[config.mk]
export PLATFORM = asap7
export DESIGN_NAME = mem_access_unit
export DESIGN_NICKNAME = d
export VERILOG_FILES = /design/src/rtl/mem_pkg.sv /design/src/rtl/load_extend.sv /design/src/rtl/mem_access_unit.sv
export SDC_FILE = /design/constraint.sdc
export NUM_CORES = 1
export LEC_CHECK = 0
export BUFFER_PORTS_ARGS = -buffer_cell BUFx2_ASAP7_75t_R
export CAP_MARGIN = 5
export CORE_UTILIZATION = 40
export CORNER = TC
export CTS_CLUSTER_DIAMETER = 25
export DETAILED_ROUTE_END_ITERATION = 8
export PLACE_DENSITY = 0.67
export SETUP_SLACK_MARGIN = 20.0
export SYNTH_ARGS = -nofsm -noshare
export SYNTH_HDL_FRONTEND = slang
export SYNTH_SLANG_ARGS = --single-unit
[constraint.sdc]
# times in ps, capacitances in fF
create_clock -name clk_i -period 273 [get_ports clk_i]
set_clock_uncertainty 5 [all_clocks]
set_input_delay 0 -clock clk_i [delete_from_list [all_inputs] [get_ports clk_i]]
set_output_delay 0 -clock clk_i [all_outputs]
set_load 1 [all_outputs]
[src/rtl/mem_pkg.sv]
`default_nettype none
// ============================================================================
// Module      : mem_pkg
// Description : Shared funct3 encodings and FSM state type for the
//               memory-stage load/store unit.
// Revision    : 1.0 - initial release
// ============================================================================
package mem_pkg;

  // RV32I load encodings
  localparam logic [2:0] F3_LB  = 3'b000;
  localparam logic [2:0] F3_LH  = 3'b001;
  localparam logic [2:0] F3_LW  = 3'b010;
  localparam logic [2:0] F3_LBU = 3'b100;
  localparam logic [2:0] F3_LHU = 3'b101;

  // RV32I store encodings
  localparam logic [2:0] F3_SB  = 3'b000;
  localparam logic [2:0] F3_SH  = 3'b001;
  localparam logic [2:0] F3_SW  = 3'b010;

  typedef enum logic [1:0] {
    IDLE = 2'd0,
    REQ  = 2'd1,
    RESP = 2'd2
  } mem_state_t;

endpackage : mem_pkg
`default_nettype wire

[src/rtl/load_extend.sv]
`default_nettype none
// ============================================================================
// Module      : load_extend
// Description : Selects the addressed byte/half of a read word and sign- or
//               zero-extends it according to the load funct3.
// Revision    : 1.0 - initial release
// ============================================================================
module load_extend
  import mem_pkg::*;
(
  input  logic [31:0] rdata,
  input  logic [1:0]  offset,
  input  logic [2:0]  funct3,
  output logic [31:0] data_ext
);

  logic [7:0]  w_byte;
  logic [15:0] w_half;

  // Lane selection followed by extension; unknown funct3 passes the word through
  always_comb begin
    w_byte   = 8'h00;
    w_half   = offset[1] ? rdata[31:16] : rdata[15:0];
    data_ext = rdata;
    case (offset)
      2'd0:    w_byte = rdata[7:0];
      2'd1:    w_byte = rdata[15:8];
      2'd2:    w_byte = rdata[23:16];
      default: w_byte = rdata[31:24];
    endcase
    case (funct3)
      F3_LB:   data_ext = {{24{w_byte[7]}}, w_byte};
      F3_LBU:  data_ext = {24'h000000, w_byte};
      F3_LH:   data_ext = {{16{w_half[15]}}, w_half};
      F3_LHU:  data_ext = {16'h0000, w_half};
      default: data_ext = rdata;
    endcase
  end

endmodule : load_extend
`default_nettype wire

[src/rtl/mem_access_unit.sv]
`default_nettype none
// ============================================================================
// Module      : mem_access_unit
// Description : Memory-stage load/store unit. Issues one request/grant/
//               response bus access per load or store, stalls upstream while
//               busy and returns extended load data to writeback.
// Revision    : 1.0 - initial release
// ============================================================================
module mem_access_unit
  import mem_pkg::*;
#(
  parameter int DATA_WIDTH = 32,
  parameter int ADDR_WIDTH = 32
) (
  input  logic                  clk_i,
  input  logic                  rst_ni,
  input  logic [ADDR_WIDTH-1:0] ALUResultM_i,
  input  logic [DATA_WIDTH-1:0] WriteDataM_i,
  input  logic                  MemReadM_i,
  input  logic                  MemWriteM_i,
  input  logic [2:0]            Funct3M_i,
  input  logic [4:0]            RdM_i,
  input  logic                  ValidM_i,
  output logic                  req_o,
  output logic                  we_o,
  output logic [ADDR_WIDTH-1:0] addr_o,
  output logic [DATA_WIDTH-1:0] wdata_o,
  output logic [3:0]            be_o,
  input  logic                  gnt_i,
  input  logic                  rvalid_i,
  input  logic [DATA_WIDTH-1:0] rdata_i,
  output logic [DATA_WIDTH-1:0] ReadDataM_o,
  output logic [4:0]            RdW_o,
  output logic                  DoneM_o,
  output logic                  StallM_o,
  output logic                  FaultM_o
);

  mem_state_t            r_state;
  logic [4:0]            r_rd;
  logic [2:0]            r_funct3;
  logic [1:0]            r_off;

  logic                  w_start;
  logic                  w_is_store;
  logic                  w_bad;
  logic [1:0]            w_off;
  logic [3:0]            w_be;
  logic [DATA_WIDTH-1:0] w_wdata;
  logic [DATA_WIDTH-1:0] w_ext;

  assign w_off      = ALUResultM_i[1:0];
  assign w_is_store = MemWriteM_i;
  assign w_start    = (r_state == IDLE) && ValidM_i && (MemReadM_i || MemWriteM_i);
  // The start cycle itself must already freeze upstream
  assign StallM_o   = (r_state != IDLE) || w_start;

  // Legality check, byte enables and lane-replicated store data
  always_comb begin
    w_bad   = 1'b0;
    w_be    = 4'b1111;
    w_wdata = WriteDataM_i;
    if (w_is_store) begin
      case (Funct3M_i)
        F3_SB: begin
          w_be    = 4'b0001 << w_off;
          w_wdata = {4{WriteDataM_i[7:0]}};
        end
        F3_SH: begin
          w_bad   = w_off[0];
          w_be    = 4'b0011 << w_off;
          w_wdata = {2{WriteDataM_i[15:0]}};
        end
        F3_SW:   w_bad = (w_off != 2'b00);
        default: w_bad = 1'b1;
      endcase
    end else begin
      case (Funct3M_i)
        F3_LB, F3_LBU: w_be = 4'b0001 << w_off;
        F3_LH, F3_LHU: begin
          w_bad = w_off[0];
          w_be  = 4'b0011 << w_off;
        end
        F3_LW:   w_bad = (w_off != 2'b00);
        default: w_bad = 1'b1;
      endcase
    end
  end

  load_extend u_load_extend (
    .rdata    (rdata_i),
    .offset   (r_off),
    .funct3   (r_funct3),
    .data_ext (w_ext)
  );

  // Access FSM with registered bus and completion outputs
  always_ff @(posedge clk_i or negedge rst_ni) begin
    if (!rst_ni) begin
      r_state     <= IDLE;
      r_rd        <= 5'd0;
      r_funct3    <= 3'd0;
      r_off       <= 2'd0;
      req_o       <= 1'b0;
      we_o        <= 1'b0;
      addr_o      <= '0;
      wdata_o     <= '0;
      be_o        <= 4'b0000;
      ReadDataM_o <= '0;
      RdW_o       <= 5'd0;
      DoneM_o     <= 1'b0;
      FaultM_o    <= 1'b0;
    end else begin
      DoneM_o  <= 1'b0;
      FaultM_o <= 1'b0;
      case (r_state)
        IDLE: begin
          if (w_start) begin
            if (w_bad) begin
              // Rejected before reaching the bus; completes as a fault
              DoneM_o  <= 1'b1;
              FaultM_o <= 1'b1;
              RdW_o    <= RdM_i;
            end else begin
              req_o    <= 1'b1;
              we_o     <= w_is_store;
              addr_o   <= {ALUResultM_i[ADDR_WIDTH-1:2], 2'b00};
              be_o     <= w_be;
              wdata_o  <= w_wdata;
              r_rd     <= RdM_i;
              r_funct3 <= Funct3M_i;
              r_off    <= w_off;
              r_state  <= REQ;
            end
          end
        end
        REQ: begin
          if (gnt_i) begin
            req_o <= 1'b0;
            if (we_o) begin
              DoneM_o <= 1'b1;
              RdW_o   <= r_rd;
              r_state <= IDLE;
            end else begin
              r_state <= RESP;
            end
          end
        end
        RESP: begin
          if (rvalid_i) begin
            ReadDataM_o <= w_ext;
            DoneM_o     <= 1'b1;
            RdW_o       <= r_rd;
            r_state     <= IDLE;
          end
        end
        default: r_state <= IDLE;
      endcase
    end
  end

endmodule : mem_access_unit
`default_nettype wire
# After elaboration in Yosys (flattened, before gate mapping)
# Index checks and enable logic that the tools add are counted.
[totals]
regBits = 119
input_bits = 111
[classes]
eq_ne = 17
n_shift = 2
mux = 34
bitwise_logic = 1
n_reduce_logical = 19
[ops]
columns = ["operator", "n"]
rows = [
  ["32-bit case mux with 4 select lines", 1],
  ["32-bit case mux with 2 select lines", 1],
  ["32-bit 2-to-1 mux", 1],
  ["5-bit 2-to-1 mux", 5],
  ["8-bit case mux with 3 select lines", 1],
  ["16-bit 2-to-1 mux", 1],
  ["4-bit case mux with 2 select lines", 2],
  ["5-bit case mux with 3 select lines", 1],
  ["3-bit == test, second input constant", 4],
  ["2-bit inequality test, second input constant", 6],
  ["1-bit 2-to-1 mux", 10],
  ["2-bit 2-to-1 mux", 5],
  ["1-bit case mux with 3 select lines", 3],
  ["4-bit AND reduction", 2],
  ["3-bit by 1-bit == test with 1-bit output, second input constant", 2],
  ["3-bit logical NOT", 2],
  ["2-bit case mux with 3 select lines", 1],
  ["6-bit AND reduction", 1],
  ["2-bit nonzero test", 3],
  ["2-bit by 1-bit == test with 1-bit output, second input constant", 2],
  ["2-bit == test, second input constant", 2],
  ["2-bit logical NOT", 2],
  ["4-bit 2-to-1 mux", 1],
  ["2-bit OR reduction", 2],
  ["10 further kinds", 12],
]

# Logic depth before layout (Yosys ltp)
# Gate-level depths: netlist of the first run.
[depth]
word_depth = 7
mapped_depth = 7

# By module
# From an unflattened synthesis of the first run, not the netlist that was laid out.
[unflattened]
hier_cells = 743
hier_area_um2 = 99.596
[modules_own_cells]
columns = ["module", "n_inst", "cells_each", "area_per_inst_um2"]
rows = [
  ["mem_access_unit", 1, 607, 86.080],
  ["load_extend", 1, 136, 13.516],
]

# Worst setup path after synthesis of the first run
# OpenSTA, ideal clock, no wires.
[synth_timing]
kind = "reg-to-reg"
startpoint = "register r_state[0]"
endpoint = "register wdata_o[11]"
setup_time_ps = 19.2
arrival_time_ps = 242.7
required_ps = 248.8
path_slack_ps = 6.1
path_stages_with_launch = 7
n_path_buf = 3
synth_period_minus_slack_ps = 266.9
cell_sequence = "DFFASRHQNx1 BUFx2 NAND2x1 AO211x2 BUFx3 BUFx2 OA31x2"
[synth_via]
elab_chain_cells = 4
[synth_rtl]
columns = ["item", "line_no", "text"]
rows = [
  ["from (decl)", "mem_access_unit.sv:39", "mem_state_t r_state;"],
  ["from (signal assigned)", "mem_access_unit.sv:100", "r_state <= IDLE;"],
  ["from (signal assigned)", "mem_access_unit.sv:133", "r_state <= REQ;"],
  ["from (signal assigned)", "mem_access_unit.sv:143", "r_state <= IDLE;"],
  ["2-bit logical NOT (*)", "mem_access_unit.sv:54, mem_access_unit.sv:116", ""],
  ["1-bit logical AND (2 in series)", "mem_access_unit.sv:54", "assign w_start = (r_state == IDLE) && ValidM_i && (MemReadM_i || MemWriteM_i);"],
  ["3-bit AND reduction (no source line) (*)", "n/a", ""],
  ["to (signal assigned)", "mem_access_unit.sv:129", "wdata_o <= w_wdata;"],
  ["to (decl)", "mem_access_unit.sv:27", "output logic [DATA_WIDTH-1:0] wdata_o,"],
]
# Every way passes the cells marked *; elsewhere a longest branch is shown, timed or not.
# A chain may end at the register's enable or synchronous reset.

# Worst setup path after layout of the first run
[layout_timing]
startpoint = "register r_state[0]"
endpoint = "register ReadDataM_o[13]"
[layout_via]
elab_chain_cells = 2
[layout_rtl]
columns = ["item", "line_no", "text"]
rows = [
  ["2-bit == test", "mem_access_unit.sv:116", "case (r_state)"],
  ["2-bit AND reduction (no source line)", "n/a", ""],
  ["to (signal assigned)", "mem_access_unit.sv:151", "ReadDataM_o <= w_ext;"],
  ["to (decl)", "mem_access_unit.sv:32", "output logic [DATA_WIDTH-1:0] ReadDataM_o,"],
]
# No other way between the ends.

==> results of run 1 <==
==> timing repair <==
action                     4_1_cts  5_1_grt
pin swaps                        4        3
setup buffers                    4        7
cloned                           0        3
setup endpoints to repair       67       72
resized for setup                4       12
hold endpoints to repair       236       87
hold buffers                   238      126
==> placed cells by master, fill, tap and decap left out, types with 2 or more instances in the layout <==
| master | count |
|---|---|
| BUFx2_ASAP7_75t_R | 584 |
| INVx1_ASAP7_75t_R | 122 |
| DFFASRHQNx1_ASAP7_75t_R | 119 |
| TIEHIx1_ASAP7_75t_R | 119 |
| AO21x1_ASAP7_75t_R | 93 |
| AND2x2_ASAP7_75t_R | 82 |
| OA21x2_ASAP7_75t_R | 51 |
| AO221x1_ASAP7_75t_R | 30 |
| NAND2x1_ASAP7_75t_R | 25 |
| BUFx3_ASAP7_75t_R | 25 |
| BUFx10_ASAP7_75t_R | 19 |
| OA211x2_ASAP7_75t_R | 18 |
| OA22x2_ASAP7_75t_R | 18 |
| OAI21x1_ASAP7_75t_R | 17 |
| NOR2x1_ASAP7_75t_R | 14 |
| OA31x2_ASAP7_75t_R | 14 |
| BUFx6f_ASAP7_75t_R | 12 |
| AND3x1_ASAP7_75t_R | 11 |
| OR3x1_ASAP7_75t_R | 11 |
| AND4x1_ASAP7_75t_R | 9 |
| OR2x2_ASAP7_75t_R | 8 |
| AOI21x1_ASAP7_75t_R | 6 |
| INVx5_ASAP7_75t_R | 4 |
| INVx3_ASAP7_75t_R | 4 |
| AO31x2_ASAP7_75t_R | 3 |
| OR5x1_ASAP7_75t_R | 3 |
| INVx2_ASAP7_75t_R | 2 |
| AO211x2_ASAP7_75t_R | 2 |
| OR4x1_ASAP7_75t_R | 2 |
| AOI211x1_ASAP7_75t_R | 2 |
| TIELOx1_ASAP7_75t_R | 2 |
| BUFx8_ASAP7_75t_R | 2 |
| BUFx12f_ASAP7_75t_R | 2 |
| BUFx4f_ASAP7_75t_R | 2 |
==> layer usage <==
layer  up-vias  wire [um]  track usage (%)
M1        3735          -                -
M2        5229       1010             23.1
M3         840       1540             20.8
M4         140        362             3.81
M5           0        135             3.16
M6           0          0                0
M7           -          0                0
==> worst paths after layout <==
check	start	to	slack, ps
max reg2reg	r_state[0]$_DFFE_PN0P_	ReadDataM_o[13]$_DFFE_PN0P_	14
min in group asynchronous	rst_ni	wdata_o[25]$_DFFE_PN0P_	13
max	r_state[0]$_DFFE_PN0P_	ReadDataM_o[13]$_DFFE_PN0P_	14
max in group asynchronous	rst_ni	ReadDataM_o[29]$_DFFE_PN0P_	191
min	rdata_i[30]	ReadDataM_o[6]$_DFFE_PN0P_	2
min reg2reg	be_o[2]$_DFFE_PN0P_	be_o[2]$_DFFE_PN0P_	54
==> final cells by class <==
class	count	share of cell area, %
tie cells	121	3.37
clock inverters	9	0.501
flip-flops and latches	119	28.7
repair buffers	624	30.1
multi-input cells	426	28.9
well taps	116	2.15
clock buffers	23	2.72
inverters	124	3.47
==> per-stage QoR <==
step / setup WS, ps / hold slack [ps] / power (mW) / instance area [um2] / util [%]
6_report: 14.1 / 1.76 / 3.21 / 157 / 63.8
5_1_grt: 16.3 / 0.0628 / 3.31 / 157 / 63.8
4_1_cts: 17.6 / -33.6 / 3.14 / 147 / 59.6
3_5_place_dp: 4.96 / 21.1 / 2.48 / 123 / 50.2
3_3_place_gp: 9.91 / 20.0 / 2.48 / 123 / 50.2
2_1_floorplan: 21.2 / -26.2 / 2.05 / 105 / -
==> power by group <==
group	leakage, nW	total (mW)	internal, mW	switching [mW]
combinational	90.9	1.59	0.862	0.729
sequential	21.0	1.05	0.901	0.147
clock	7.18	0.566	0.333	0.232
total	119	3.21	2.10	1.11
==> flip-flops by register name, indices dropped and copies added (netlist names), 2 cells and up <==
name         cells
r_rd             5
wdata_o         32
addr_o          30
r_off            2
r_state          2
be_o             4
ReadDataM_o     32
r_funct3         3
RdW_o            5
==> cell families (layout without fill, tap and decap cells) <==
family,Yosys count,count (layout)
buffers and inverters,175,780
other,2,121
flip-flops,119,119
AND/OR/NAND/NOR,167,167
XOR/XNOR,1,1
AO/OA/AOI/OAI,257,258
==> worst min-delay path, delay by kind of cell <==
family	cells	cell delay (ps)
buffers and inverters	3	45
AO/OA/AOI/OAI	1	10
AND/OR/NAND/NOR	2	46
==> results, run 1 <==
- The run finished with clean final reports.
- The combinational family with the most area after synthesis is compound AO/OA/AOI/OAI gates.
- The initial cell density of the core is 40.5%.
- In the synthesized netlist, the number of instances is 721.
- The routed length per placed instance is 1.95 um.
- After filler insertion, the fill cell instance count of the layout stands at 1,157.
- The data required time of the worst path is 344 ps.
- The number of placed instances with taps included is 1,152.
- Data on the critical path arrives at its endpoint at 330 ps.
- Setup violations remaining at the end of the flow were counted as 0.
- The final hold violation count was 0.
- Setup total negative slack on the finished layout was measured at 0 ps.
- Clock-pin slew was measured on the worst setup and hold paths at 14 ps.
- The fmax is 3.86 GHz.
- The type of destination of the critical path is a flop.
- The cell area after synthesis is 99.6 um2.
- The power density over the cells is 20,400 nW/um2.
- The max-capacitance violation count is 0.
- The most instantiated library cell after synthesis is INVx1_ASAP7_75t_R.
- Across all layers, the routed design uses 9,944 vias.
- Wires add up to 3050 um.
- The most instantiated flip-flop cell in the synthesis netlist is DFFASRHQNx1_ASAP7_75t_R.
- At the pin with the least slew margin, the transition time is 187 ps.
- The synthesized design devotes to its leading area cell type 45.3% of total area.
- The hold-critical path depth is 6.
- The reported leakage power is 119 nW.
- During placement, the flow inserted port buffers numbering 218.
- The largest vdd supply drop is 7.33 mV.
- The count of inserted antenna diode cells is 0.
- The number of flip-flops and latches in the synthesized netlist is 119.
- The combined flip-flop and latch cell area is 45.1 um2.
- The H-tree generated during clock tree synthesis spans 4 levels.
- Once detail routing completed, the nets flagged for antenna violations numbered 0.
- Routability-driven placement finished with a final weighted congestion of 0.554.
- The synthesized netlist devotes 0.161% of its cell area to XOR and XNOR gates.
- The average instance area after synthesis is 0.138 um2.
- The first TritonRoute pass finished after 5 iterations.
- The first-pass GRT wire length is 4300 um.
- The critical path runs through a total of 6 cells.
- The number of top-level pins is 221.
- The post-route non-filler standard cell count is 1,562.
- The share of cells above drive strength 1 is 59.4%.
- The count of pins over their slew limit came to 0.
- Sorting the synthesized cells by area gives the leading types as DFFASRHQNx1_ASAP7_75t_R, AO21x1_ASAP7_75t_R, AND2x2_ASAP7_75t_R, INVx1_ASAP7_75t_R, OA21x2_ASAP7_75t_R.
- Measured along the y axis, the die boundary spans 17.8 um.
- The commonest cells after synthesis are INVx1_ASAP7_75t_R, DFFASRHQNx1_ASAP7_75t_R, AO21x1_ASAP7_75t_R.
- The path class of the tightest hold or removal check is in2reg.
- For this run, design rule violations remaining after detail routing come to 0.
- The fraction of synthesis flops using an asynchronous set or reset pin is 100%.
- The clock drives 119 sinks.
- Summed over all layers, the global routing overflow is 0.
- The multi-input gate area in the final layout is 45.4 um2.
- The final critical path takes up 94.9% of the cycle.
- The type of the setup path with the least slack is reg2reg.
- The critical path contains buffers and inverters numbering 3 combined.
- The die area is 316 um2.
- The region available for standard cell placement spans 246 um2.
- The worst-case headroom to the max-slew limit is 41.6%.
- Summing the areas of all and, or, nand and nor instances in the mapped netlist gives 14.9% of the synthesized area.
- Traced cell by cell, the critical path runs through BUFx3 -> INVx2 -> OR3x1 -> BUFx10 -> AO221x1 -> OA22x2.
- The DRC marker count from the first detailed-route iteration is 251.
- In this design, the largest share of critical-path delay is due to compound AO/OA/AOI/OAI gates.
- Global routing consumed, over all layers together, 10.4% of the routing resources.
- The number of buffers between clock root and the deepest sink is 2.
- The via density per instance is 6.37.
- After synthesis, flip-flops and latches occupy 45.3% of the total area.
- The post-DP HPWL is 1840 um.
- The clock tree from TritonCTS is done.
- The cell sitting at the root of the clock tree is a BUFx4_ASAP7_75t_R.
- The distinct cell type count of the synthesized netlist is 30.
- In this run the worst path has a maximum fanout of 50.
- The worst register-to-register path has a depth of 6.
- Setup repair after global routing could not meet its margin everywhere.
- The synthesized netlist devotes 0% of its cell area to adder and majority cells.
- The number of nets in the layout is 1,544.
- The slowest library cell on the worst path is DFFASRHQNx1_ASAP7_75t_R.
- Row generation in the floorplan step produced 58 rows.
- The area fraction in compound gates after synthesis is 30.3%.
- For the worst-skew pair, the clock arrives at the later sink with an insertion delay of 82 ps.
- The number of global-route vias before repair is 8,767.
- For this run, the slowest stage of the critical path takes 64 ps.
- The pin count of the biggest net entering global routing is 51.
- Summed over all instances, the cell type with the most area after synthesis is DFFASRHQNx1_ASAP7_75t_R.
- The kind of start point of the critical path is a flop.
- The clock period minus worst slack is 259 ps.
- The yosys synthesis warning count is 1.
- The number of buffers created by CTS is 17.
- The horizontal die dimension is 17.8 um.
- The synthesis-to-layout area growth is 57.6%.
Note: power is estimated with default switching activity, not from simulation.
==> run 2: changes to the inputs <==
--- a/config.mk
+++ b/config.mk
@@ -5,6 +5,7 @@
 export SDC_FILE = /design/constraint.sdc
 export NUM_CORES = 1
 export LEC_CHECK = 0
+export ABC_AREA = 1
 export BUFFER_PORTS_ARGS = -buffer_cell BUFx2_ASAP7_75t_R
 export CAP_MARGIN = 5
 export CORE_UTILIZATION = 40
@@ -12,7 +13,8 @@
 export CTS_CLUSTER_DIAMETER = 25
 export DETAILED_ROUTE_END_ITERATION = 8
 export PLACE_DENSITY = 0.67
-export SETUP_SLACK_MARGIN = 20.0
+export SETUP_SLACK_MARGIN = 30.0
 export SYNTH_ARGS = -nofsm -noshare
 export SYNTH_HDL_FRONTEND = slang
 export SYNTH_SLANG_ARGS = --single-unit
+export TNS_END_PERCENT = 100
==> run 2 against run 1 <==
  * Total power rose by 3.8%
  * Via count up 4.5%
  * Global-route usage up 0.46 points
  * Synthesized cell count grew 3.2%
  * Die area is 0.53% lower
  * Clock power is 3.9% higher
  * Hold slack improved by 0.89 ps
  * Critical path type unchanged
  * Largest power group unchanged
==> results, run 2 <==
- The max-capacitance violation count is 0 (unchanged).
- The number of buffers created by CTS was 17 (unchanged).
- The number of flip-flops and latches in the synthesized netlist was 119 (unchanged).
- The largest stage delay on the critical path is 60 ps (-4 ps).
- The number of H-tree branching levels is 4 (unchanged).
- The number of remaining DRC errors came to 0 (unchanged).
- The reported leakage power is 134 nW (+13%).
- The number of top-level pins came to 221 (unchanged).
- The post-CTS clock slew at the launch and capture registers of the worst setup and hold paths is 15 ps (about the same).
- The library cells used most frequently in the layout, excluding fill and tap cells, are BUFx2_ASAP7_75t_R, INVx1_ASAP7_75t_R, DFFASRHQNx1_ASAP7_75t_R, TIEHIx1_ASAP7_75t_R, AO21x1_ASAP7_75t_R.
- The number of buffers added on ports is 218 (unchanged).
- The post-DP HPWL is 1780 um (-3.6%).
- The fmax was 3.87 GHz (+0.23%).
- The clock tree from TritonCTS is done.
- The run finished with clean final reports.
- The synthesis-to-layout area growth is 69.7%.
- The critical path goes through BUFx6f -> XOR2x1 -> AO21x1 -> NOR2x1 -> AOI21x1 -> BUFx6f -> AOI21x1.
- The data required time of the worst path is 331 ps (-13 ps).
- The worst setup path is captured at a flop.
- The final hold violation count is 0 (unchanged).
- Setup repair after global routing could not meet its margin everywhere.
- The core area is 241 um2 (-2.1%).
- The total routing usage reported by global routing is 10.8% (+0.46 points).
- The yosys synthesis warning count is 1 (unchanged).
- The first-pass GRT wire length came to 4430 um (+3.1%).
- The worst setup path is launched from a flop.
- The average instance area after synthesis is 0.133 um2 (-3.7%).
- The combinational share of power is 52.2% (+2.6 points).
- The number of nets in the layout was 1,660 (+7.5%).
- The number of standard cells after synthesis is 744 (+3.2%).
- The share of the synthesized area in the top cell type is 45.6% (+0.27 points).
- The global-route congestion overflow total is 0 (unchanged).
- The detailed-route via count came to 10.4k (+4.5%).
- The final critical-path share of the clock period came to 94.6% (-0.22 points).
- The share of cells above drive strength 1 is 54.8% (-4.6 points).
- The die area is 314 um2 (-0.53%).
- The standard-cell row count is 57 (-1.7%).
- The part of the power in the clock network is 17.7% (about the same).
- The iteration count of the initial detailed-routing pass is 4 (-1).
- The die height is 17.7 um (-0.26%).
- The horizontal die dimension was 17.7 um (-0.26%).
- The number of nets with antenna violations after routing is 0 (unchanged).
- The initial cell density of the core is 41.1% (+0.60 points).
- The worst path buffer plus inverter count is 2 (-1).
- The clock latency on the worst-skew pair is 84 ps (+2 ps).
- Yosys attributes the largest share of cell area to DFFASRHQNx1_ASAP7_75t_R, AOI21x1_ASAP7_75t_R, AO21x1_ASAP7_75t_R, INVx1_ASAP7_75t_R, AND2x2_ASAP7_75t_R.
- The startpoint identified for the worst hold timing path is rdata_i[29].
- The transition time at the pin with the least slew margin was 230 ps (+42.9 ps).
- The largest individual stage delay along the critical path comes from the cell DFFASRHQNx1_ASAP7_75t_R.
- The top fanout value on the critical path is 7 (-86%).
- The tree is rooted in a BUFx4_ASAP7_75t_R.
- The data arrival time of the worst path is 316 ps (-13 ps).
- The most instantiated flip-flop cell in the synthesis netlist is DFFASRHQNx1_ASAP7_75t_R.
- The internal power of the cells is 2.10 mW (+0.14%).
- In this run the worst setup path begins at r_off[1]$_DFFE_PN0P_.
- The count of pins over their slew limit is 0 (unchanged).
- The number of buffers between clock root and the deepest sink is 2 (unchanged).
- The power density over the cells came to 19,800 nW/um2 (-3.0%).
- The cell type with the highest aggregate area in the netlist is DFFASRHQNx1_ASAP7_75t_R.
- The part of the Yosys area used for sequential elements is 45.6% (+0.27 points).
- The count of inserted antenna diode cells is 0 (unchanged).
- The via density per instance came to 6.20 (-2.6%).
- The pin count of the biggest net entering global routing is 120 (+140%).
- The number of global-route vias before repair came to 8,760 (-0.080%).
- Sorting the synthesized cells by how often they occur yields INVx1_ASAP7_75t_R, DFFASRHQNx1_ASAP7_75t_R, AO21x1_ASAP7_75t_R.
- The worst-case headroom to the max-slew limit was 28.2% (-13 points).
- The switching share of total power is 36.9% (+2.3 points).
- The setup violation total in the final timing report is 0 (unchanged).
- The routed length per placed instance was 1.93 um (-1.1%).
- The sequential cell fraction of total power came to 30.1% (-2.6 points).
- The setup TNS is 0 ps (unchanged).
- The worst reg2reg path startpoint is r_off[1]$_DFFE_PN0P_.
- The largest vdd supply drop came to 8.32 mV (+14%).
- The final RePlAce weighted congestion is 0.570 (+2.9%).
- The cell area after synthesis is 99.0 um2 (-0.60%).
- The post-layout total power is 3.33 mW (+3.8%).
- The commonest non-fill, non-tap cell in the layout is BUFx2_ASAP7_75t_R.
- The DRC marker count from the first detailed-route iteration is 150 (-40%).
- The switching component of the power was 1.23 mW (+11%).
- The fraction of synthesis flops using an asynchronous set or reset pin is 100% (unchanged).
- The distinct cell type count of the synthesized netlist is 30 (unchanged).
- The total clock sinks is 119 (unchanged).
- The clock period minus worst slack came to 258 ps (-0.590 ps).
- The type of the setup path with the least slack is reg2reg.
- INVx1_ASAP7_75t_R is the most common cell in the netlist.
- The min-delay analysis places its worst path in the category in2reg.
- The routed wire length is 3230 um (+6.1%).
- The largest registers in the layout are ReadDataM_o (32), wdata_o (32), addr_o (30).
- Broken down by cell family, the worst path's largest delay share belongs to compound AO/OA/AOI/OAI gates.
-- run 2: cell count changes in the layout (fill, tap and decap cells not counted), moves of 23 or more --
cell and delta:
AND2x2_ASAP7_75t_R -37, AND3x1_ASAP7_75t_R +34, AO221x1_ASAP7_75t_R -30, AOI21x1_ASAP7_75t_R +66, BUFx2_ASAP7_75t_R +52, NOR2x1_ASAP7_75t_R +23, OA21x2_ASAP7_75t_R -29
-- run 2: power groups by stage --
stage	clock [mW]	combinational, mW	sequential (mW)
6_report	0.588	1.74	1.00
5_1_grt	0.610	1.82	1.01
3_3_place_gp	0	1.43	1.00
3_5_place_dp	0	1.44	1.01
4_1_cts	0.592	1.60	0.994
2_1_floorplan	0	1.02	0.992
-- run 2: worst register-to-register path: cells and delay by family, from the launching register on --
kind	cells	stage delay, ps
compound gates	3	66
flops	1	60
buf+inv	2	57
xor+xnor	1	30
simple gates	1	19
-- run 2: layer usage --
layer  vias up  GRT usage [%]  wire [um]
M1        3857              -          -
M4         152           3.37        374
M2        5511           24.4       1060
M6           0              0          0
M3         875           21.8       1660
M5           0           3.38        129
M7           -              0          0
-- run 2: kinds of logic after synthesis --
kind of cell / count (synthesis) / share of synthesized area [%]
AOI/OAI and AO/OA: 228 / 25.1
and+or+nand+nor: 208 / 19.1
buffers and inverters: 186 / 10.1
DFF: 119 / 45.6
other: 2 / 0.0883
xor gates and xnor gates: 1 / 0.177
-- run 2: timing repair --
item / CTS / global route
cloned: 11 / 4
pin swaps: 24 / 25
setup buffers: 17 / 11
endpoints found under the hold margin: 236 / 115
hold buffers: 249 / 170
setup endpoints to repair: 108 / 112
-- run 2: area by class of cell --
type | instances | area [um2]
Tap cell | 114 | 3.32
Tie cell | 121 | 5.29
Fill cell | 1042 | 73.0
Sequential cell | 119 | 45.1
Timing Repair Buffer | 708 | 56.4
Inverter | 144 | 6.50
Clock inverter | 8 | 0.714
Clock buffer | 24 | 4.58
Multi-Input combinational cell | 438 | 46.1
-- run 2: through the flow --
stage / hold WS [ps] / setup slack [ps] / std cells / utilization (%) / cell area, um2
after floorplan: -26.2 / 0.579 / 863 / - / 105
after global placement: 25.6 / 4.82 / 1182 / 51.4 / 124
after detailed placement: 24.9 / 2.89 / 1182 / 51.4 / 124
after CTS: -42.3 / 18.0 / 1491 / 63.1 / 152
after global routing: 0.210 / 8.93 / 1676 / 69.7 / 168
final: 2.65 / 14.6 / 1676 / 69.7 / 168
-- run 2: path summary, 6_finish.rpt --
check / cells after the start / endpoint / slack (ps)
max: 7 / ReadDataM_o[17]$_DFFE_PN0P_ / 15
min: 7 / ReadDataM_o[29]$_DFFE_PN0P_ / 3
max reg2reg: 7 / ReadDataM_o[17]$_DFFE_PN0P_ / 15
min reg2reg: 1 / ReadDataM_o[4]$_DFFE_PN0P_ / 52
max in group asynchronous: 7 / addr_o[15]$_DFFE_PN0P_ / 166
min in group asynchronous: 7 / r_rd[0]$_DFFE_PN0P_ / 9
==> run 3: changes to the inputs <==
--- a/config.mk
+++ b/config.mk
@@ -16,5 +16,7 @@
 export SETUP_SLACK_MARGIN = 30.0
 export SYNTH_ARGS = -nofsm -noshare
 export SYNTH_HDL_FRONTEND = slang
+export SYNTH_HIERARCHICAL = 1
+export SYNTH_MINIMUM_KEEP_SIZE = 0
 export SYNTH_SLANG_ARGS = --single-unit
 export TNS_END_PERCENT = 100
==> run 3 against run 2 <==
  * The flow now finishes with violations (setup timing)
  * Sequential power increased by 8%
  * Sequential share of layout area decreased by 2.0 points
  * Global-route usage decreased by 0.27 points
  * Die area increased by 4.4%
  * Final cell count increased by 5.0%
  * Largest cell class unchanged
  * Via count increased by 0.89%
  * Largest power group unchanged
==> results, run 3 <==
- The core area is 256 um2 (+6.4%).
- The number of buffers added on ports is 218 (unchanged).
- The reported leakage power is 148 nW (+10%).
- Among all cell types in the netlist, the one instantiated most often is INVx1_ASAP7_75t_R.
- The standard-cell row count was 59 (+3.5%).
- The number of placed instances with taps included is 1,250 (+5.8%).
- The number of H-tree branching levels came to 4 (unchanged).
- The routed length per placed instance came to 1.85 um (-4.0%).
- The area fraction in compound gates after synthesis is 22.0% (-3.0 points).
- The library cells used most frequently in the layout, excluding fill and tap cells, are BUFx2_ASAP7_75t_R, INVx1_ASAP7_75t_R, AO21x1_ASAP7_75t_R.
- The global-route congestion overflow total is 0 (unchanged).
- The share of cells above drive strength 1 was 57.5% (+2.7 points).
- The post-route worst hold slack is 0.559 ps (-2.09 ps).
- The pin count of the biggest net entering global routing was 60 (-50%).
- The kind of start point of the critical path is a flop.
- The routed wire length is 3260 um (+0.80%).
- The clock latency on the worst-skew pair is 87 ps (+3 ps).
- The data required time of the worst path is 333 ps (+2 ps).
- The yosys synthesis warning count is 33 (+32).
- The number of standard cells after synthesis is 781 (+5.0%).
- The number of cells on the worst reg-to-reg path is 8 (+1).
- The transition time at the pin with the least slew margin came to 155 ps (-74.5 ps).
- The number of remaining DRC errors is 0 (unchanged).
- The fraction of synthesis flops using an asynchronous set or reset pin came to 100% (unchanged).
- The count of pins over their slew limit is 0 (unchanged).
- By area, the combinational part of the netlist is dominated by simple AND/OR/NAND/NOR gates.
- The amount of wire on M4 after detailed routing was 311 um (-17%).
- In this run the top signal layer used is M7.
- The total clock sinks was 119 (unchanged).
- The first-pass GRT wire length came to 4480 um (+0.97%).
- STA classifies the critical path endpoint as a flop.
- In the post-synthesis netlist, the biggest area contributors are DFFASRHQNx1_ASAP7_75t_R, NOR2x1_ASAP7_75t_R, AO21x1_ASAP7_75t_R, INVx1_ASAP7_75t_R, NAND2x1_ASAP7_75t_R.
- The commonest non-fill, non-tap cell in the layout is BUFx2_ASAP7_75t_R.
- The distinct cell type count of the synthesized netlist came to 32 (+6.7%).
- The reg2reg setup slack is -8 ps (-23 ps).
- The fmax is 3.56 GHz (-8.1%).
- The average instance area after synthesis is 0.133 um2 (about the same).
- The worst-case headroom to the max-slew limit was 51.5% (+23 points).
- The post-DP HPWL is 1870 um (+5.5%).
- The worst reg2reg path startpoint is r_off[1]$_DFFE_PN0P_.
- The data arrival time of the worst path is 341 ps (+25 ps).
- The length of routed wiring on M2 is 1040 um (-2.3%).
- The number of flip-flops and latches in the synthesized netlist was 119 (unchanged).
- TritonCTS built the clock tree.
- The die area is 328 um2 (+4.4%).
- The count of inserted antenna diode cells is 0 (unchanged).
- The detailed-route via count came to 10.5k (+0.89%).
- The post-route non-filler standard cell count is 1,759 (+5.0%).
- The number of top-level pins came to 221 (unchanged).
- The type of the setup path with the least slack is reg2reg.
- The cell sitting at the root of the clock tree is a BUFx4_ASAP7_75t_R.
- The final setup slack of the worst path is -8.13 ps (-22.8 ps).
- The share of the synthesized area in the top cell type came to 43.4% (-2.2 points).
- The simple-gate area share of the yosys netlist is 23.6% (+4.5 points).
- The number of nets with antenna violations after routing is 0 (unchanged).
- The number of buffers between clock root and the deepest sink came to 2 (unchanged).
- The final critical-path share of the clock period came to 103% (+8.3 points).
- The utilization after layout is 70.8% (+1.1 points).
- For this run, the leading register cell type out of synthesis is DFFASRHQNx1_ASAP7_75t_R.
- The adder-cell share of the synthesized area is 0% (unchanged).
- The part of the Yosys area used for sequential elements is 43.4% (-2.2 points).
- The run finished, with violations left.
- The initial cell density of the core is 40.6% (-0.52 points).
- The endpoint identified for the worst register-to-register timing path is ReadDataM_o[28]$_DFFE_PN0P_.
- The clock period minus worst slack is 281 ps (+22.8 ps).
- The largest vdd supply drop is 11.2 mV (+35%).
- The post-CTS clock slew at the launch and capture registers of the worst setup and hold paths is 16 ps (about the same).
- The multi-input gate area in the final layout came to 53.2 um2 (+15%).
- The layout filler cell count is 1,122 (+7.7%).
- The largest registers in the layout are ReadDataM_o (32), wdata_o (32), addr_o (30).
- The setup violation total in the final timing report came to 19 (+19).
- The max-capacitance violation count was 0 (unchanged).
- The iteration count of the initial detailed-routing pass is 4 (unchanged).
- The horizontal die dimension is 18.1 um (+2.2%).
- The combined flip-flop and latch cell area is 45.1 um2 (unchanged).
- The routed length on M3 came to 1760 um (+5.5%).
- The number of global-route vias before repair was 9,277 (+5.9%).
- The cell type with the highest aggregate area in the netlist is DFFASRHQNx1_ASAP7_75t_R.
- The total routing usage reported by global routing is 10.5% (-0.27 points).
- By count the netlist is led by INVx1_ASAP7_75t_R, NOR2x1_ASAP7_75t_R, AO21x1_ASAP7_75t_R.
- The DRC marker count from the first detailed-route iteration was 210 (+40%).
- The cell area after synthesis is 104 um2 (+5.0%).
- The via density per instance is 5.96 (-3.9%).
- The number of nets in the layout is 1,740 (+4.8%).
- The checks that failed: setup timing.
- The final hold violation count is 0 (unchanged).
- The class of the tightest hold or removal check is in2async.
- The top fanout value on the critical path is 7 (unchanged).
- The power density over the cells was 21,100 nW/um2 (+6.6%).
- The synthesis-to-layout area growth is 74.5%.
- The worst setup slack before clock tree synthesis is -8.15 ps (-11.0 ps).
- The post-synthesis xor/xnor area fraction is 0.154% (-0.022 points).
- The final RePlAce weighted congestion is 0.560 (-1.7%).
- Setup repair after global routing could not meet its margin everywhere.
- The number of buffers created by CTS is 17 (unchanged).
- The die height is 18.1 um (+2.2%).
==> run 3: cell families (layout without fill, tap and decap cells) <==
group / after synthesis / count (layout)
other: 2 / 121
buffers and inverters: 193 / 934
AOI/OAI and AO/OA: 221 / 221
and+or+nand+nor: 245 / 245
xor gates and xnor gates: 1 / 1
DFF: 119 / 119
==> run 3: layer usage <==
metal  global-route usage (%)  vias up
M7                          0        -
M6                          0        2
M3                       22.4      689
M1                          -     4008
M5                       2.98        2
M4                       3.11      164
M2                       23.1     5623
==> run 3: repair_timing <==
action | CTS | global route
pin swaps | 21 | 27
setup endpoints to repair | 112 | 119
gates cloned | 15 | 3
resized for setup | 97 | 29
endpoints found under the hold margin | 238 | 103
hold buffers | 262 | 182
setup buffers | 8 | 8
==> run 3: worst max-delay path by stage <==
stage,slack [ps],cells after the start,end,from
after floorplan,-5,9,ReadDataM_o[24]$_DFFE_PN0P_,r_off[1]$_DFFE_PN0P_
after global placement,-1,8,ReadDataM_o[20]$_DFFE_PN0P_,r_off[1]$_DFFE_PN0P_
after detailed placement,-8,8,ReadDataM_o[17]$_DFFE_PN0P_,r_off[1]$_DFFE_PN0P_
after CTS,-4,8,ReadDataM_o[19]$_DFFE_PN0P_,r_off[1]$_DFFE_PN0P_
after global routing,-16,8,ReadDataM_o[28]$_DFFE_PN0P_,r_off[1]$_DFFE_PN0P_
final,-8,8,ReadDataM_o[28]$_DFFE_PN0P_,r_off[1]$_DFFE_PN0P_
==> run 3: power by group <==
part	leakage, nW	switching (mW)	internal (mW)
Combinational	120	1.02	1.13
Clock	7.69	0.236	0.361
Sequential	20.3	0.222	0.863
Total	148	1.48	2.35
==> run 3: per-stage QoR <==
step / setup TNS [ps] / power (mW) / instance area [um2]
2_1_floorplan: -46.3 / 2.40 / 114
5_1_grt: -332 / 3.96 / 181
4_1_cts: -21.5 / 3.69 / 166
3_3_place_gp: -3.45 / 2.86 / 134
3_5_place_dp: -66.3 / 2.87 / 134
6_report: -72.8 / 3.83 / 181
==> run 3: area by class of cell <==
class	count	share of cell area (%)
timing repair buffer	753	34.3
clock inverter	7	0.370
tap	118	1.90
sequential	119	24.9
inverter	150	3.80
clock buffer	24	2.56
multi-input combinational	467	29.3
tie	121	2.92
==> run 3: worst max-delay path, stage by stage (launching register included) <==
cell	delay, ps
DFFASRHQNx1_ASAP7_75t_R	67
INVx3_ASAP7_75t_R	24
XOR2x2_ASAP7_75t_R	42
INVx2_ASAP7_75t_R	11
NOR2x2_ASAP7_75t_R	12
OAI21x1_ASAP7_75t_R	23
BUFx6f_ASAP7_75t_R	31
NAND3x1_ASAP7_75t_R	21
AO21x1_ASAP7_75t_R	20
